This run uses the ASAP7 PDK with modified .lib files. The gates' delay, capacitance and power values were changed, so the results differ from those of the original ASAP7. The other PDK files (.lef, .gds, wire RC) are unchanged.

===== src/rtl/fifo_reader_pkg.sv =====
// Shared definitions for the FIFO drain-side reader.
//   WORD_SIZE_DEF / CNT_W_DEF : default data and counter widths
//   ST_RUN / ST_FLUSH         : reader FSM encodings
//   pending_words()           : words held or in flight after this cycle's handshake
package fifo_reader_pkg;

    localparam int unsigned WORD_SIZE_DEF = 32;
    localparam int unsigned CNT_W_DEF     = 16;

    localparam logic [0:0] ST_RUN   = 1'b0;
    localparam logic [0:0] ST_FLUSH = 1'b1;

    localparam logic [2:0] BUF_SLOTS = 3'd2;

    // A handshake implies occ >= 1, so the subtraction never underflows.
    function automatic logic [2:0] pending_words(input logic [1:0] occ,
                                                 input logic       inflight,
                                                 input logic       pop);
        return {1'b0, occ} + {2'b00, inflight} - {2'b00, pop};
    endfunction

endpackage


===== src/rtl/fifo_reader_buf.sv =====
// Two-entry shift buffer holding words popped from the FIFO.
//   clk, reset : clock, synchronous active-high reset
//   push, din  : write din at the tail
//   pop        : remove the head
//   clear      : discard all entries (wins over push/pop)
//   dout       : head entry (registered)
//   occ        : number of valid entries, 0..2
module fifo_reader_buf
    import fifo_reader_pkg::*;
#(
    parameter int unsigned WORD_SIZE = WORD_SIZE_DEF
) (
    input  logic                 clk,
    input  logic                 reset,
    input  logic                 push,
    input  logic                 pop,
    input  logic                 clear,
    input  logic [WORD_SIZE-1:0] din,
    output logic [WORD_SIZE-1:0] dout,
    output logic [1:0]           occ
);

    logic [WORD_SIZE-1:0] head_q, head_d;
    logic [WORD_SIZE-1:0] tail_q, tail_d;
    logic [1:0]           occ_q, occ_d;

    always_comb begin
        head_d = head_q;
        tail_d = tail_q;
        occ_d  = occ_q;
        if (clear) begin
            occ_d = 2'd0;
        end else begin
            case ({push, pop})
                2'b10: begin
                    if (occ_q == 2'd0) head_d = din;
                    else               tail_d = din;
                    occ_d = occ_q + 2'd1;
                end
                2'b01: begin
                    // Head only moves when a second entry exists to replace it.
                    if (occ_q == 2'd2) head_d = tail_q;
                    occ_d = occ_q - 2'd1;
                end
                2'b11: begin
                    if (occ_q == 2'd2) begin
                        head_d = tail_q;
                        tail_d = din;
                    end else begin
                        head_d = din;
                    end
                end
                default: ;
            endcase
        end
    end

    always_ff @(posedge clk) begin
        if (reset) begin
            head_q <= '0;
            tail_q <= '0;
            occ_q  <= 2'd0;
        end else begin
            head_q <= head_d;
            tail_q <= tail_d;
            occ_q  <= occ_d;
        end
    end

    assign dout = head_q;
    assign occ  = occ_q;

endmodule


===== src/rtl/fifo_reader.sv =====
// Drain-side controller for a synchronous FIFO with 1-cycle read latency. Pops only when a
// buffer slot is guaranteed, re-times words onto a valid/ready stream, and supports flush.
//   clk, reset          : clock, synchronous active-high reset
//   fifo_empty          : FIFO empty flag (registered)
//   fifo_rd_en          : pop request to the FIFO
//   fifo_rd_data        : FIFO data, valid the cycle after fifo_rd_en
//   m_valid/m_ready     : output stream handshake
//   m_data              : output word (head of buffer)
//   flush               : discard buffered, in-flight and FIFO-resident words
//   busy                : words held, read in flight, or flush in progress
//   words_out           : delivered-word count (wraps)
//   words_dropped       : flushed-word count (wraps)
module fifo_reader
    import fifo_reader_pkg::*;
#(
    parameter int unsigned WORD_SIZE = WORD_SIZE_DEF,
    parameter int unsigned CNT_W     = CNT_W_DEF
) (
    input  logic                 clk,
    input  logic                 reset,
    input  logic                 fifo_empty,
    output logic                 fifo_rd_en,
    input  logic [WORD_SIZE-1:0] fifo_rd_data,
    output logic                 m_valid,
    input  logic                 m_ready,
    output logic [WORD_SIZE-1:0] m_data,
    input  logic                 flush,
    output logic                 busy,
    output logic [CNT_W-1:0]     words_out,
    output logic [CNT_W-1:0]     words_dropped
);

    logic [0:0]       state_q, state_d;
    logic             inflight_q, inflight_d;
    logic [CNT_W-1:0] out_cnt_q, out_cnt_d;
    logic [CNT_W-1:0] drop_cnt_q, drop_cnt_d;

    logic [1:0] occ;
    logic       hs;
    logic       push;
    logic       clear;
    logic       rd_req;

    fifo_reader_buf #(
        .WORD_SIZE (WORD_SIZE)
    ) u_buf (
        .clk   (clk),
        .reset (reset),
        .push  (push),
        .pop   (hs),
        .clear (clear),
        .din   (fifo_rd_data),
        .dout  (m_data),
        .occ   (occ)
    );

    assign m_valid = (occ != 2'd0);
    assign hs      = m_valid && m_ready;

    always_comb begin
        state_d    = state_q;
        rd_req     = 1'b0;
        push       = 1'b0;
        clear      = 1'b0;
        out_cnt_d  = out_cnt_q + CNT_W'(hs);
        drop_cnt_d = drop_cnt_q;
        case (state_q)
            ST_RUN: begin
                rd_req = !fifo_empty && (pending_words(occ, inflight_q, hs) < BUF_SLOTS);
                if (flush) begin
                    // A same-cycle handshake still delivers; everything else held is dropped,
                    // including a word landing at this edge.
                    clear      = 1'b1;
                    state_d    = ST_FLUSH;
                    drop_cnt_d = drop_cnt_q + CNT_W'(occ) - CNT_W'(hs) + CNT_W'(inflight_q);
                end else begin
                    push = inflight_q;
                end
            end
            ST_FLUSH: begin
                rd_req     = !fifo_empty;
                drop_cnt_d = drop_cnt_q + CNT_W'(inflight_q);
                if (fifo_empty && !inflight_q) state_d = ST_RUN;
            end
            default: state_d = ST_RUN;
        endcase
    end

    // No pop while in reset: the word would be lost when inflight clears.
    assign fifo_rd_en = rd_req && !reset;
    assign inflight_d = fifo_rd_en;

    always_ff @(posedge clk) begin
        if (reset) begin
            state_q    <= ST_RUN;
            inflight_q <= 1'b0;
            out_cnt_q  <= '0;
            drop_cnt_q <= '0;
        end else begin
            state_q    <= state_d;
            inflight_q <= inflight_d;
            out_cnt_q  <= out_cnt_d;
            drop_cnt_q <= drop_cnt_d;
        end
    end

    assign busy          = (occ != 2'd0) || inflight_q || (state_q == ST_FLUSH);
    assign words_out     = out_cnt_q;
    assign words_dropped = drop_cnt_q;

endmodule

===== config.mk =====
export PLATFORM = asap7
export DESIGN_NAME = fifo_reader
export DESIGN_NICKNAME = d
export VERILOG_FILES = /design/src/rtl/fifo_reader_pkg.sv /design/src/rtl/fifo_reader_buf.sv /design/src/rtl/fifo_reader.sv
export SDC_FILE = /design/constraint.sdc
export NUM_CORES = 1
export LEC_CHECK = 0
export ABC_AREA = 1
export BUFFER_PORTS_ARGS = -buffer_cell BUFx2_ASAP7_75t_R
export CORE_AREA = 1.5 1.5 17.8 18
export CORNER = TC
export CTS_CLUSTER_DIAMETER = 50
export DETAILED_ROUTE_END_ITERATION = 8
export DIE_AREA = 0 0 19.3 19.5
export PLACE_DENSITY_LB_ADDON = 0.05
export SLEW_MARGIN = 10
export SYNTH_ARGS = -nofsm -noshare
export SYNTH_HDL_FRONTEND = slang
export SYNTH_SLANG_ARGS = --single-unit
export TC_NLDM_LIB_FILES = /design/modified/asap7sc7p5t_AO_RVT_TT_nldm_211120.lib /design/modified/asap7sc7p5t_INVBUF_RVT_TT_nldm_220122.lib /design/modified/asap7sc7p5t_OA_RVT_TT_nldm_211120.lib /design/modified/asap7sc7p5t_SIMPLE_RVT_TT_nldm_211120.lib /design/modified/asap7sc7p5t_SEQ_RVT_TT_nldm_220123.lib

===== constraint.sdc =====
# times in ps, capacitances in fF
create_clock -name clk -period 1750 [get_ports clk]
set_clock_uncertainty 20 [all_clocks]
set_input_delay 87.5 -clock clk [delete_from_list [all_inputs] [get_ports clk]]
set_output_delay 87.5 -clock clk [all_outputs]
set_load 1 [all_outputs]

===== asap7_excerpts/config.mk =====
# Excerpt of asap7/config.mk
# The design's config.mk overrides what is set with ?=.
export DONT_USE_CELLS          = *x1p*_ASAP7* *xp*_ASAP7*
export DONT_USE_CELLS          += SDF* ICG*
export IO_PLACER_H             ?= M4
export IO_PLACER_V             ?= M5
export PLACE_DENSITY ?= 0.60
export MIN_ROUTING_LAYER       ?= M2
export MIN_CLK_ROUTING_LAYER   ?= M4
export MAX_ROUTING_LAYER       ?= M7

===== asap7_excerpts/tech.lef =====
# Excerpt of asap7/lef/asap7_tech_1x_201209.lef
LAYER M2
  TYPE ROUTING ;
  DIRECTION HORIZONTAL ;
  WIDTH 0.018 ;
  PITCH 0.045 0.036 ;
END M2
LAYER M3
  TYPE ROUTING ;
  DIRECTION VERTICAL ;
  PITCH 0.036 ;
  WIDTH 0.018 ;
END M3
LAYER M4
  TYPE ROUTING ;
  DIRECTION HORIZONTAL ;
  PITCH 0.048 ;
  WIDTH 0.024 ;
END M4
LAYER M5
  TYPE ROUTING ;
  DIRECTION VERTICAL ;
  PITCH 0.048 ;
  WIDTH 0.024 ;
END M5
LAYER M6
  TYPE ROUTING ;
  DIRECTION HORIZONTAL ;
  PITCH 0.064 ;
  WIDTH 0.032 ;
END M6
LAYER M7
  TYPE ROUTING ;
  DIRECTION VERTICAL ;
  PITCH 0.064 ;
  WIDTH 0.032 ;
  TYPE ROUTING ;
  DIRECTION VERTICAL ;
END M7
# Excerpt of asap7/lef/asap7sc7p5t_28_R_1x_220121a.lef
SITE asap7sc7p5t
  CLASS CORE ;
  SIZE 0.054 BY 0.270 ;
END asap7sc7p5t

===== asap7_excerpts/setRC.tcl =====
# Excerpt of asap7/setRC.tcl
# kohm/um and fF/um, for estimates until the routed wires are extracted.
set_layer_rc -layer M2 -resistance 4.62311E-02 -capacitance 1.84542E-01
set_layer_rc -layer M3 -resistance 3.63251E-02 -capacitance 1.53955E-01
set_layer_rc -layer M4 -resistance 2.03083E-02 -capacitance 1.89434E-01
set_layer_rc -layer M5 -resistance 1.93005E-02 -capacitance 1.71593E-01
set_layer_rc -layer M6 -resistance 1.18619E-02 -capacitance 1.76146E-01
set_layer_rc -layer M7 -resistance 1.25311E-02 -capacitance 1.47030E-01
set_wire_rc -signal -resistance 3.23151E-02 -capacitance 1.73323E-01
set_wire_rc -clock -resistance 5.13971E-02 -capacitance 1.44549E-01

===== asap7_excerpts/modified/cells.lib =====
/* Modified .lib (not the original ASAP7 values) */
/* An excerpt, not the whole library; the values are the modified ones that the flow read. Cells:
   for some kinds of gate, the type with the most total area after synthesis of the first run. Some
   cells of the worst setup path after layout of the first run are included. Some of that path's
   arcs have their delay table, with only the index points near the path's slews and loads. Where
   several tables fit an arc's edges, the slowest sets its delay; tables that set no delay on this
   path are left out. The other tables are samples, cut to their first index points. All files have
   the units and conditions of the first. Other cells, attributes and tables are omitted. */
/* /design/modified/asap7sc7p5t_AO_RVT_TT_nldm_211120.lib (modified) */
library (asap7sc7p5t_AO_RVT_TT_nldm_211120) {
  delay_model : table_lookup;
  capacitive_load_unit (1,ff);
  leakage_power_unit : "1pW";
  time_unit : "1ps";
  voltage_unit : "1V";
  nom_voltage : 0.7;
  lu_table_template (delay_template_7x7_x1) {
    variable_1 : input_net_transition;
    variable_2 : total_output_net_capacitance;
  }
  cell (AOI211x1_ASAP7_75t_R) {
    area : 0.17496;
    leakage_power () {
      value : 57.5161;
    }
    pin (Y) {
      direction : output;
      function : "(!A1 * !B * !C) + (!A2 * !B * !C)";
      max_capacitance : 46.08;
      timing () {
        related_pin : "B";
        timing_sense : negative_unate;
        timing_type : combinational;
        when : "(!A1 * A2 * !C)";
        cell_rise (delay_template_7x7_x1) {
          index_1 ("20, 40");
          index_2 ("0.72, 1.44");
          values ( \
            "29.5464, 37.1866", \
            "35.743, 44.9005" \
          );
        }
      }
    }
    pin (A1) {
      direction : input;
      capacitance : 0.952768;
      rise_capacitance : 0.943499;
      fall_capacitance : 0.952768;
    }
    pin (A2) {
      direction : input;
      capacitance : 1.04987;
      rise_capacitance : 1.03156;
      fall_capacitance : 1.04987;
    }
    pin (B) {
      direction : input;
      capacitance : 1.02158;
      rise_capacitance : 1.00568;
      fall_capacitance : 1.02158;
    }
    pin (C) {
      direction : input;
      capacitance : 1.11846;
      rise_capacitance : 1.11846;
      fall_capacitance : 1.11767;
    }
  }
}
/* /design/modified/asap7sc7p5t_INVBUF_RVT_TT_nldm_220122.lib (modified) */
library (asap7sc7p5t_INVBUF_RVT_TT_nldm_211120) {
  lu_table_template (delay_template_7x7_x1) {
    variable_1 : input_net_transition;
    variable_2 : total_output_net_capacitance;
  }
  cell (BUFx2_ASAP7_75t_R) {
    area : 0.0729;
    leakage_power () {
      value : 140.519;
    }
    pin (Y) {
      direction : output;
      function : "A";
      max_capacitance : 92.16;
    }
    pin (A) {
      direction : input;
      capacitance : 0.544965;
      rise_capacitance : 0.544965;
      fall_capacitance : 0.544915;
    }
  }
  cell (BUFx3_ASAP7_75t_R) {
    area : 0.08748;
    pin (Y) {
      direction : output;
      function : "A";
      max_capacitance : 92.16;
      timing () {
        related_pin : "A";
        timing_sense : positive_unate;
        timing_type : combinational;
        cell_rise (delay_template_7x7_x1) {
          index_1 ("160, 320");
          index_2 ("11.52, 23.04, 46.08");
          values ( \
            "101.97, 129.251, 183.673", \
            "125.034, 152.129, 206.231" \
          );
        }
      }
    }
    pin (A) {
      direction : input;
      capacitance : 0.642182;
      rise_capacitance : 0.642182;
      fall_capacitance : 0.642157;
    }
  }
  cell (INVx1_ASAP7_75t_R) {
    area : 0.04374;
    leakage_power () {
      value : 53.2052;
    }
    pin (Y) {
      direction : output;
      function : "!A";
      max_capacitance : 46.08;
    }
    pin (A) {
      direction : input;
      capacitance : 0.638526;
      rise_capacitance : 0.638526;
      fall_capacitance : 0.638236;
    }
  }
  cell (INVx2_ASAP7_75t_R) {
    area : 0.05832;
    pin (Y) {
      direction : output;
      function : "!A";
      max_capacitance : 92.16;
      timing () {
        related_pin : "A";
        timing_sense : negative_unate;
        timing_type : combinational;
        cell_rise (delay_template_7x7_x1) {
          index_1 ("10, 20, 40, 80");
          index_2 ("1.44, 2.88");
          values ( \
            "12.7502, 17.2286", \
            "17.0489, 22.8216", \
            "22.8981, 30.9286", \
            "30.8383, 41.9536" \
          );
        }
      }
    }
    pin (A) {
      direction : input;
      capacitance : 1.22859;
      rise_capacitance : 1.22859;
      fall_capacitance : 1.22736;
    }
  }
}
/* /design/modified/asap7sc7p5t_OA_RVT_TT_nldm_211120.lib (modified) */
library (asap7sc7p5t_OA_RVT_TT_nldm_211120) {
  lu_table_template (delay_template_7x7_x1) {
    variable_1 : input_net_transition;
    variable_2 : total_output_net_capacitance;
  }
  power_lut_template (power_template_7x7_x1) {
    variable_1 : input_transition_time;
    variable_2 : total_output_net_capacitance;
  }
  cell (OA211x2_ASAP7_75t_R) {
    area : 0.11664;
    leakage_power () {
      value : 141.017;
    }
    pin (Y) {
      direction : output;
      function : "(A1 * B * C) + (A2 * B * C)";
      max_capacitance : 92.16;
      timing () {
        related_pin : "C";
        timing_sense : positive_unate;
        timing_type : combinational;
        when : "(A1 * A2 * B)";
        cell_fall (delay_template_7x7_x1) {
          index_1 ("40, 80");
          index_2 ("1.44, 2.88");
          values ( \
            "69.1859, 74.8405", \
            "89.0869, 94.8336" \
          );
        }
      }
      internal_power () {
        related_pin : "C";
        when : "(!A1 * A2 * B)";
        rise_power (power_template_7x7_x1) {
          index_1 ("5, 10, 20");
          index_2 ("1.44, 2.88");
          values ( \
            "0.12954, 0.133795", \
            "0.128183, 0.132534", \
            "0.127217, 0.131234" \
          );
        }
      }
    }
    pin (A1) {
      direction : input;
      capacitance : 0.458806;
      rise_capacitance : 0.454136;
      fall_capacitance : 0.458806;
    }
    pin (A2) {
      direction : input;
      capacitance : 0.485894;
      rise_capacitance : 0.485652;
      fall_capacitance : 0.485894;
    }
    pin (B) {
      direction : input;
      capacitance : 0.370183;
      rise_capacitance : 0.370183;
      fall_capacitance : 0.364296;
    }
    pin (C) {
      direction : input;
      capacitance : 0.380187;
      rise_capacitance : 0.380187;
      fall_capacitance : 0.372105;
    }
  }
}
/* /design/modified/asap7sc7p5t_SIMPLE_RVT_TT_nldm_211120.lib (modified) */
library (asap7sc7p5t_SIMPLE_RVT_TT_nldm_211120) {
  lu_table_template (delay_template_7x7_x1) {
    variable_1 : input_net_transition;
    variable_2 : total_output_net_capacitance;
  }
  power_lut_template (power_template_7x7_x1) {
    variable_1 : input_transition_time;
    variable_2 : total_output_net_capacitance;
  }
  cell (AND2x2_ASAP7_75t_R) {
    area : 0.08748;
    leakage_power () {
      value : 91.3695;
    }
    pin (Y) {
      direction : output;
      function : "(A * B)";
      max_capacitance : 92.16;
      timing () {
        related_pin : "B";
        timing_sense : positive_unate;
        timing_type : combinational;
        cell_fall (delay_template_7x7_x1) {
          index_1 ("80, 160, 320");
          index_2 ("2.88, 5.76, 11.52");
          values ( \
            "47.6732, 53.8319, 64.6983", \
            "62.166, 68.7773, 79.9225", \
            "82.3939, 89.6957, 101.399" \
          );
        }
      }
    }
    pin (A) {
      direction : input;
      capacitance : 0.691156;
      rise_capacitance : 0.691156;
      fall_capacitance : 0.672247;
    }
    pin (B) {
      direction : input;
      capacitance : 0.75264;
      rise_capacitance : 0.752216;
      fall_capacitance : 0.75264;
    }
  }
  cell (FAx1_ASAP7_75t_R) {
    area : 0.20412;
    leakage_power () {
      value : 146.41;
    }
    pin (CON) {
      direction : output;
      function : "(!A * !B) + (!A * !CI) + (!B * !CI)";
      max_capacitance : 46.08;
      timing () {
        related_pin : "A";
        timing_sense : negative_unate;
        timing_type : combinational;
        cell_rise (delay_template_7x7_x1) {
          index_1 ("5, 10, 20");
          index_2 ("0.72, 1.44, 2.88");
          values ( \
            "31.0869, 40.2061, 58.3448", \
            "33.6763, 42.8826, 60.999", \
            "38.3098, 47.5045, 65.6931" \
          );
        }
      }
    }
    pin (SN) {
      direction : output;
      function : "(A * B * !CI) + (A * !B * CI) + (!A * B * CI) + (!A * !B * !CI)";
      max_capacitance : 46.08;
    }
    pin (A) {
      direction : input;
      capacitance : 1.77215;
      rise_capacitance : 1.76859;
      fall_capacitance : 1.77215;
    }
    pin (B) {
      direction : input;
      capacitance : 1.93681;
      rise_capacitance : 1.93598;
      fall_capacitance : 1.93681;
    }
    pin (CI) {
      direction : input;
      capacitance : 1.44963;
      rise_capacitance : 1.44753;
      fall_capacitance : 1.44963;
    }
  }
  cell (NAND2x1_ASAP7_75t_R) {
    area : 0.08748;
    leakage_power () {
      value : 52.9166;
    }
    pin (Y) {
      direction : output;
      function : "(!A) + (!B)";
      max_capacitance : 46.08;
      timing () {
        related_pin : "B";
        timing_sense : negative_unate;
        timing_type : combinational;
        cell_fall (delay_template_7x7_x1) {
          index_1 ("80, 160, 320");
          index_2 ("0.72, 1.44");
          values ( \
            "20.4558, 27.3765", \
            "24.6659, 34.0744", \
            "27.6516, 40.6423" \
          );
        }
      }
      internal_power () {
        related_pin : "B";
        rise_power (power_template_7x7_x1) {
          index_1 ("5, 10");
          index_2 ("0.72, 1.44, 2.88");
          values ( \
            "0.191956, 0.199592, 0.205776", \
            "0.184404, 0.190387, 0.197307" \
          );
        }
      }
    }
    pin (A) {
      direction : input;
      capacitance : 1.31694;
      rise_capacitance : 1.31694;
      fall_capacitance : 1.26878;
    }
    pin (B) {
      direction : input;
      capacitance : 1.31714;
      rise_capacitance : 1.31516;
      fall_capacitance : 1.31714;
    }
  }
  cell (NOR2x1_ASAP7_75t_R) {
    area : 0.08748;
    leakage_power () {
      value : 64.009;
    }
    pin (Y) {
      direction : output;
      function : "(!A * !B)";
      max_capacitance : 46.08;
    }
    pin (A) {
      direction : input;
      capacitance : 1.06144;
      rise_capacitance : 1.02157;
      fall_capacitance : 1.06144;
    }
    pin (B) {
      direction : input;
      capacitance : 1.07821;
      rise_capacitance : 1.07821;
      fall_capacitance : 1.07559;
    }
  }
  cell (NOR2x2_ASAP7_75t_R) {
    area : 0.1458;
    pin (Y) {
      direction : output;
      function : "(!A * !B)";
      max_capacitance : 92.16;
      timing () {
        related_pin : "B";
        timing_sense : negative_unate;
        timing_type : combinational;
        cell_fall (delay_template_7x7_x1) {
          index_1 ("80, 160, 320");
          index_2 ("5.76, 11.52, 23.04, 46.08");
          values ( \
            "47.986, 66.4867, 95.1108, 146.114", \
            "64.5917, 90.026, 128.119, 185.106", \
            "87.0048, 122.05, 173.173, 251.51" \
          );
        }
      }
    }
    pin (A) {
      direction : input;
      capacitance : 2.04664;
      rise_capacitance : 1.9744;
      fall_capacitance : 2.04664;
    }
    pin (B) {
      direction : input;
      capacitance : 2.17388;
      rise_capacitance : 2.17388;
      fall_capacitance : 2.16613;
    }
  }
  cell (OR3x1_ASAP7_75t_R) {
    area : 0.08748;
    leakage_power () {
      value : 88.9079;
    }
    pin (Y) {
      direction : output;
      function : "(A) + (B) + (C)";
      max_capacitance : 46.08;
      timing () {
        related_pin : "A";
        timing_sense : positive_unate;
        timing_type : combinational;
        cell_rise (delay_template_7x7_x1) {
          index_1 ("5, 10");
          index_2 ("0.72, 1.44, 2.88");
          values ( \
            "23.8154, 29.2933, 39.7035", \
            "26.8149, 32.2825, 42.709" \
          );
        }
      }
    }
    pin (A) {
      direction : input;
      capacitance : 0.751216;
      rise_capacitance : 0.751216;
      fall_capacitance : 0.748553;
    }
    pin (B) {
      direction : input;
      capacitance : 0.702389;
      rise_capacitance : 0.688014;
      fall_capacitance : 0.702389;
    }
    pin (C) {
      direction : input;
      capacitance : 0.702752;
      rise_capacitance : 0.687036;
      fall_capacitance : 0.702752;
    }
  }
  cell (XOR2x2_ASAP7_75t_R) {
    area : 0.16038;
    leakage_power () {
      value : 177.078;
    }
    pin (Y) {
      direction : output;
      function : "(A * !B) + (!A * B)";
      max_capacitance : 92.16;
      timing () {
        related_pin : "A";
        timing_sense : positive_unate;
        timing_type : combinational;
        when : "!B";
        cell_rise (delay_template_7x7_x1) {
          index_1 ("5, 10");
          index_2 ("1.44, 2.88");
          values ( \
            "32.2523, 37.7221", \
            "33.9412, 39.4073" \
          );
        }
      }
    }
    pin (A) {
      direction : input;
      capacitance : 0.893212;
      rise_capacitance : 0.813973;
      fall_capacitance : 0.893212;
    }
    pin (B) {
      direction : input;
      capacitance : 0.94287;
      rise_capacitance : 0.94287;
      fall_capacitance : 0.935407;
    }
  }
}
/* /design/modified/asap7sc7p5t_SEQ_RVT_TT_nldm_220123.lib (modified) */
library (asap7sc7p5t_SEQ_RVT_TT_nldm_220123) {
  lu_table_template (delay_template_7x7) {
    variable_1 : input_net_transition;
    variable_2 : total_output_net_capacitance;
  }
  power_lut_template (passive_power_template_7x1) {
    variable_1 : input_transition_time;
  }
  cell (DFFHQNx1_ASAP7_75t_R) {
    area : 0.2916;
    leakage_power () {
      value : 133.247;
    }
    pin (QN) {
      direction : output;
      function : "IQN";
      max_capacitance : 46.08;
      timing () {
        related_pin : "CLK";
        timing_sense : non_unate;
        timing_type : rising_edge;
        cell_fall (delay_template_7x7) {
          index_1 ("40, 80");
          index_2 ("2.88, 5.76, 11.52");
          values ( \
            "102.982, 121.381, 151.941", \
            "114.438, 132.849, 163.396" \
          );
        }
      }
    }
    pin (CLK) {
      direction : input;
      capacitance : 0.465241;
      rise_capacitance : 0.464978;
      fall_capacitance : 0.465241;
      internal_power () {
        when : "(!D * !QN)";
        fall_power (passive_power_template_7x1) {
          index_1 ("5, 10, 20");
          values ( \
            "0.401686, 0.399284, 0.395154" \
          );
        }
      }
    }
    pin (D) {
      direction : input;
      capacitance : 0.547646;
      rise_capacitance : 0.547646;
      fall_capacitance : 0.544592;
    }
    ff (IQN,IQNN) {
      clocked_on : "CLK";
      next_state : "!D";
    }
  }
}

The following results are with the modified .lib, not the original.
; Use of the excerpt's cells after synthesis of the first run
[synth_cells_by_type]
columns = cell_type, n, total_area_um2
row1 = DFFHQNx1, 100, 29.160
row2 = NAND2x1, 96, 8.398
row3 = OA211x2, 69, 8.048
row4 = INVx1, 170, 7.436
row5 = AOI211x1, 34, 5.949
row6 = BUFx2, 63, 4.593
row7 = AND2x2, 46, 4.024
row8 = NOR2x1, 37, 3.237
row9 = XOR2x2, 19, 3.047
row10 = BUFx3, 10, 0.875
row11 = OR3x1, 5, 0.437
row12 = INVx2, 5, 0.292
row13 = FAx1, 1, 0.204
row14 = NOR2x2, 1, 0.146
row15 = other types (19), 148, 15.601
row16 = total, 804, 91.446

; Worst setup path after layout of the first run, arc by arc
; Loads are pin plus wire capacitance. Wire resistance can move a delay away from a plain table lookup.
[layout_path_start]
path_kind = register to register
launch_clk_at_ps = 127.8
[layout_arcs]
columns = cell_type, arc, edges, wire_delay_in_ps, in_slew_ps, load_cap_fF, arc_delay_ps, out_arrival_ps
row1 = DFFHQNx1, CLK to QN, rise to fall, 0.0, 53.3, 3.08, 108.0, 235.8
row2 = INVx4, A to Y, fall to rise, 0.2, 54.3, 17.85, 57.9, 293.9
row3 = NOR2x2, B to Y, rise to fall, 0.5, 83.2, 13.83, 72.4, 366.8
row4 = AND2x2, B to Y, fall to fall, 1.6, 90.1, 3.35, 50.4, 418.8
row5 = INVx2, A to Y, fall to rise, 0.3, 21.0, 2.74, 22.5, 441.7
row6 = OA211x2, A1 to Y, rise to rise, 0.2, 26.2, 31.18, 125.2, 567.1
row7 = BUFx3, A to Y, rise to rise, 14.7, 217.6, 35.60, 157.9, 739.7
row8 = NAND2x1, B to Y, rise to fall, 20.8, 220.8, 0.59, 23.9, 784.4
row9 = OA211x2, C to Y, fall to fall, 0.0, 43.1, 1.09, 69.3, 853.8
row10 = AOI211x1, B to Y, fall to rise, 0.1, 25.3, 0.60, 29.9, 883.7
[layout_capture]
arrival_ps = 883.8
required_time_ps = 1833.5
slack_ps = 949.8

The following results are with the modified .lib, not the original.
==> summary.txt, run 1 <==
Status
  – Status: complete, no violations

GRT
  – Largest net degree at the start of global routing: 65
  – Vias in the first global route: 6290
  – Global route total overflow: 0
  – GRT Overall Usage: 0.0634
  – First-pass GRT wire length: 3110 µm

Routing
  – M4 Routed Length: 106 µm
  – Vias: 6384
  – Via density: 6.33
  – Routed wire per std cell: 1.93 µm
  – TritonRoute pass-1 iters: 2
  – WL M3: 946 µm
  – DR iter-0 viols: 130
  – DRC violations left: 0
  – Post-route antenna net violation count: 0
  – Routed WL: 1950 µm
  – M2 wire length: 830 µm

Synthesis
  – Post-synth ARST share: 0
  – Register area share after synthesis: 0.319
  – Synth Register Bits: 100
  – Synth top area share: 0.319
  – Synth top area cells: DFFHQNx1 32%, NAND2x1 9.2%, OA211x2 8.8%
  – Syn Area/Cell: 0.114 µm²
  – Netlist Area Pre-Place: 91.4 µm²
  – Leading area contributor after synthesis: DFFHQNx1
  – Cells after Synth: 804
  – Syn. warnings: 1
  – Syn_nets: 842
  – Synth Flop Type: DFFHQNx1
  – Synth unique cells: 33

Layout
  – Fin nets: 922
  – Filler cells: 1405
  – Share of cells above drive strength 1: 0.386
  – Syn-to-layout area delta: 11.2%
  – Ant diodes: 0
  – Final core utilization: 0.386

Clocking
  – CTS Buf Count: 9
  – TritonCTS clock tree: built
  – Worst-path clk slew: 53 ps
  – Maximum clock path buffer count: 2
  – H-tree depth: 3
  – Worst-skew pair later-pin latency: 130 ps
  – Clock sink total: 100
  – CTS Root Cell: BUFx4

Placed design
  – Number of buffers added on ports: 103
  – Placer Congestion: 0.521
  – Dpl hpwl: 1390 µm

Timing
  – Final period util: 0.457
  – RSZ-0062 raised after global routing: false
  – Setup TNS: 0 ps
  – Slew Limit Fails: 0
  – Max-slew headroom: 0.212
  – Final Critical Period: 800 ps
  – Tightest hold margin: 6.43 ps
  – Fin. Hold Viols: 0
  – Final setup viols: 0
  – Maximum clock rate: 1.25 GHz
  – Slew @ Worst Pin: 252 ps

Die
  – Std-Cell Core Area: 263 µm²
  – Die area: 376 µm²
  – Row cnt: 60
  – Horiz. Die Dim: 19.3 µm
  – Top Ports: 104
  – Die height: 19.5 µm
  – Starting Density: 0.347

Setup path
  – Worst EP required: 1834 ps
  – Crit Path Category: register to register
  – Crit end category: register
  – Critical Path AT: 884 ps
  – Worst setup SP type: register
  – Max FO, Critical Path: 35
  – R2r setup slk: 950 ps

Power and ir drop
  – Power per standard cell area: 1530 nW/µm²
  – Max IR drop VDD: 0.650 mV
  – Power Total: 0.156 mW
  – Pleak: 70.0 nW

Flow run
  – Maxcap violations: 0

Min path
  – Class of the worst hold path: input port to register
timing repair:
action | CTS | global route
setup buffers | 0 | 0
hold endpoints to repair | 55 | 9
resized for setup | 0 | 0
hold buffers | 33 | 9
worst max-delay path: stages (launching register included):
cell and delay, ps:
DFFHQNx1 108, INVx4 58, NOR2x2 72, AND2x2 50, INVx2 23, OA211x2 125, BUFx3 158, NAND2x1 24
OA211x2 69, AOI211x1 30
stage by stage:
stage	cells	worst slack (ps)	cell area, µm²
after floorplan	804	1083	91.4
after global placement	951	982	96.4
after detailed placement	951	969	96.4
after CTS	999	961	101
after global routing	1008	918	102
final	1008	950	102
sequential cells by signal, indices dropped and copies added, names as in the netlist:
signal         flops
u_buf.tail_q      32
words_dropped     16
words_out         16
u_buf.dout        32
state_q            1
u_buf.occ          2
inflight_q         1
synthesized netlist by cell type, types with 3 or more instances:
| cell type | count |
|---|---|
| AND2x2 | 46 |
| AND3x1 | 29 |
| AO21x1 | 27 |
| AOI211x1 | 34 |
| AOI21x1 | 6 |
| BUFx2 | 63 |
| BUFx3 | 10 |
| BUFx6f | 6 |
| DFFHQNx1 | 100 |
| INVx1 | 170 |
| INVx2 | 5 |
| NAND2x1 | 96 |
| NOR2x1 | 37 |
| OA211x2 | 69 |
| OA21x2 | 29 |
| OAI21x1 | 32 |
| OR3x1 | 5 |
| XNOR2x2 | 3 |
| XOR2x2 | 19 |
kinds of logic after synthesis:
| group | after synthesis | share of synthesized area |
|---|---|---|
| XOR/XNOR | 22 | 0.0386 |
| adder cells (fa/ha/maj) | 1 | 0.00223 |
| AO/OA/AOI/OAI | 201 | 0.267 |
| buffers and inverters | 258 | 0.158 |
| AND/OR/NAND/NOR | 222 | 0.216 |
| flip-flops | 100 | 0.319 |
area by class of cell:
cell class,instances,area [µm²],share of cell area
sequential,100,29.2,0.287
tap,120,3.50,0.0344
timing repair buffer,150,11.1,0.109
clock inverter,3,0.467,0.00459
inverter,177,7.93,0.0780
multi-input combinational,446,47.8,0.470
clock buffer,12,1.74,0.0171
final timing paths:
| check | start | endpoint | depth (start not counted) |
|---|---|---|---|
| worst min-delay path | fifo_empty | state_q | 3 |
| worst max-delay path | state_q | u_buf.dout[1] | 9 |
| worst max register to register | state_q | u_buf.dout[1] | 9 |
| worst min register to register | words_out[4] | words_out[4] | 2 |
layout by cell type (no fill, tap or decap), types with 6 or more instances in the layout:
cell and count:
XOR2x2 19, INVx1 169, AO21x1 27, BUFx2 144, BUFx4 9, AND2x2 46
OA21x2 29, OA211x2 69, NAND2x1 96, AOI211x1 34, NOR2x1 37, OAI21x1 32
DFFHQNx1 100, AND3x1 29, AOI21x1 6
report_power, final:
group | switching, mW | leakage (nW) | internal (mW)
combinational | 0.0382 | 54.5 | 0.0231
clock | 0.0249 | 2.71 | 0.0135
sequential | 0.00533 | 12.8 | 0.0505
per-layer routing:
layer / global-route usage / part of all wire / vias to the layer above
M5: 0.0177 / 0.034 / 0
M4: 0.0188 / 0.054 / 72
M3: 0.130 / 0.49 / 214
M1: - / - / 2669
M7: 0 / 0 / -
M6: 0 / 0 / 0
M2: 0.142 / 0.43 / 3429
Note: power is estimated with default switching activity, not from simulation.
==> inputs of run 2 (changes only) <==
clock period = 810 ps   (was 1750 ps; I/O delays follow)
The following results are with the modified .lib, not the original.
==> summary.txt, run 2 (synthesized netlist as in run 1, its figures left out) <==
Power and ir drop
  – Switching Share: 0.456
  – Int Pwr: 0.185 mW
  – P_sw: 0.155 mW
  – Max IR drop VDD: 1.41 mV
  – Flop pwr share: 0.356
  – Share of power burned in combinational logic: 0.396
  – Clock power share: 0.248
  – Power per standard cell area: 3170 nW/µm²
  – Pleak: 77.0 nW

Die
  – Row cnt: 60
  – Horiz. Die Dim: 19.3 µm
  – Starting Density: 0.347
  – Die area: 376 µm²
  – Std-Cell Core Area: 263 µm²
  – Die height: 19.5 µm
  – Top Ports: 104

Timing
  – Final setup viols: 0
  – RSZ-0062 raised after global routing: false
  – Maximum clock rate: 1.33 GHz
  – Slew @ Worst Pin: 260 ps
  – Final period util: 0.926
  – Max-slew headroom: 0.188
  – Slew Limit Fails: 0
  – Final Critical Period: 750 ps
  – Fin. Hold Viols: 0
  – Setup TNS: 0 ps

Routing
  – Post-route antenna net violation count: 0
  – M2 wire length: 838 µm
  – Routed wire per std cell: 1.89 µm
  – DRC violations left: 0
  – DR iter-0 viols: 87
  – M4 Routed Length: 103 µm
  – Routed WL: 2030 µm
  – Via density: 6.30
  – Vias: 6776
  – WL M3: 1030 µm
  – TritonRoute pass-1 iters: 4

Setup path
  – Critical Path AT: 845 ps
  – CP max stage delay: 193 ps
  – Worst setup SP type: register
  – R2r endpoint: u_buf.dout[28]
  – Worst EP required: 905 ps
  – Crit end category: register
  – CP Cell Sequence: INVx4 > NOR2x2 > AND2x2 > INVx2 > AOI221x1 > INVx3 > AOI211x1
  – Crit Path Category: register to register
  – Crit-path slowest cell: INVx3
  – RR Startpoint: state_q
  – Number of cells on the worst reg-to-reg path: 7
  – Max FO, Critical Path: 32
  – Crit path buffers/inverters: 3
  – R2r setup slk: 60 ps
  – Delay-heaviest family, CP: buffers and inverters

Layout
  – Syn-to-layout area delta: 17.2%
  – Multi-input gate area: 47.8 µm²
  – Share of cells above drive strength 1: 0.430
  – Filler cells: 1427
  – Commonest non-fill, non-tap cell in the layout: BUFx2
  – Ant diodes: 0
  – Most frequent cells in the layout: 210 x BUFx2, 169 x INVx1, 100 x DFFHQNx1, 96 x NAND2x1, 69 x OA211x2
  – Finished Layout Cells: 1076
  – FF+latch area: 29.2 µm²
  – Fin nets: 989

GRT
  – First-pass GRT wire length: 3250 µm
  – M4 Usage GRT: 0.0177
  – Vias in the first global route: 6669
  – Grt peak-use layer: M2
  – GR Util M2: 0.147
  – M3 Use GR: 0.139
  – GRT Overall Usage: 0.0660
  – Largest net degree at the start of global routing: 65
  – Global route total overflow: 0

Placed design
  – Post-placement cell count: 953
  – Number of buffers added on ports: 103
  – Dpl hpwl: 1410 µm
  – Placer Congestion: 0.533

Clocking
  – TritonCTS clock tree: built
  – Worst-path clk slew: 58 ps
  – H-tree depth: 3
  – CTS Root Cell: BUFx4
  – CTS Buf Count: 9
  – Clock sink total: 100
  – Maximum clock path buffer count: 2
  – Worst-skew pair later-pin latency: 136 ps
  – # Post-CTS Setup Buffers: 0

Min path
  – Hold_sp: m_ready
  – Class of the worst hold path: input port to register
  – Hold depth: 5
  – Worst hold path endpoint: words_out[0]

Flow run
  – Maxcap violations: 0

Status
  – Status: complete, no violations
==> run 2: final cells by class <==
cell class / count / area share
clock buffers: 11 / 0.0122
repair buffers: 217 / 0.150
well taps: 120 / 0.0326
clock inverters: 5 / 0.0132
multi-input cells: 446 / 0.446
inverters: 177 / 0.0740
flip-flops and latches: 100 / 0.272
==> run 2: metrics by stage <==
step                area [µm²]  hold WS (ps)  setup WS (ps)  total power [mW]   util
CTS                        107          4.40           50.3             0.344  0.407
global route               107          3.58           16.6             0.356  0.407
global placement          96.7          75.2           79.7             0.257  0.367
detailed placement        96.7          75.3           69.0             0.257  0.367
finish                     107          12.0           59.7             0.340  0.407
floorplan                 91.4          33.5            146             0.237      -
==> run 2: worst register-to-register path, delay by kind of cell, from the launching register on <==
family	cells	stage delay, ps
and+or+nand+nor	2	126
DFF	1	109
buffers and inverters	3	278
AOI/OAI and AO/OA	2	202
==> run 2: worst max path at each step <==
stage / from / to / cells after the start
2_1_floorplan: u_buf.occ[0] / words_dropped[12] / 17
3_3_place_gp: state_q / u_buf.dout[29] / 7
3_5_place_dp: state_q / u_buf.dout[21] / 7
4_1_cts: state_q / u_buf.dout[28] / 7
5_1_grt: state_q / u_buf.dout[20] / 7
6_report: state_q / u_buf.dout[28] / 7
==> run 2: layer usage <==
metal,up-vias,share of wire
M1,2804,-
M2,3664,0.41
M3,242,0.51
M4,66,0.051
M5,0,0.027
M6,0,0
M7,-,0
==> run 2: power groups by stage <==
stage | combinational [mW] | sequential (mW) | clock, mW
floorplan | 0.118 | 0.118 | 0
global placement | 0.131 | 0.126 | 0
CTS | 0.136 | 0.121 | 0.0865
detailed placement | 0.131 | 0.126 | 0
global route | 0.144 | 0.122 | 0.0904
finish | 0.135 | 0.121 | 0.0844
==> run 2: timing repair <==
item / 4_1_cts / 5_1_grt
gates resized for setup: 0 / 0
hold buffers: 107 / 0
hold endpoints to repair: 79 / 0
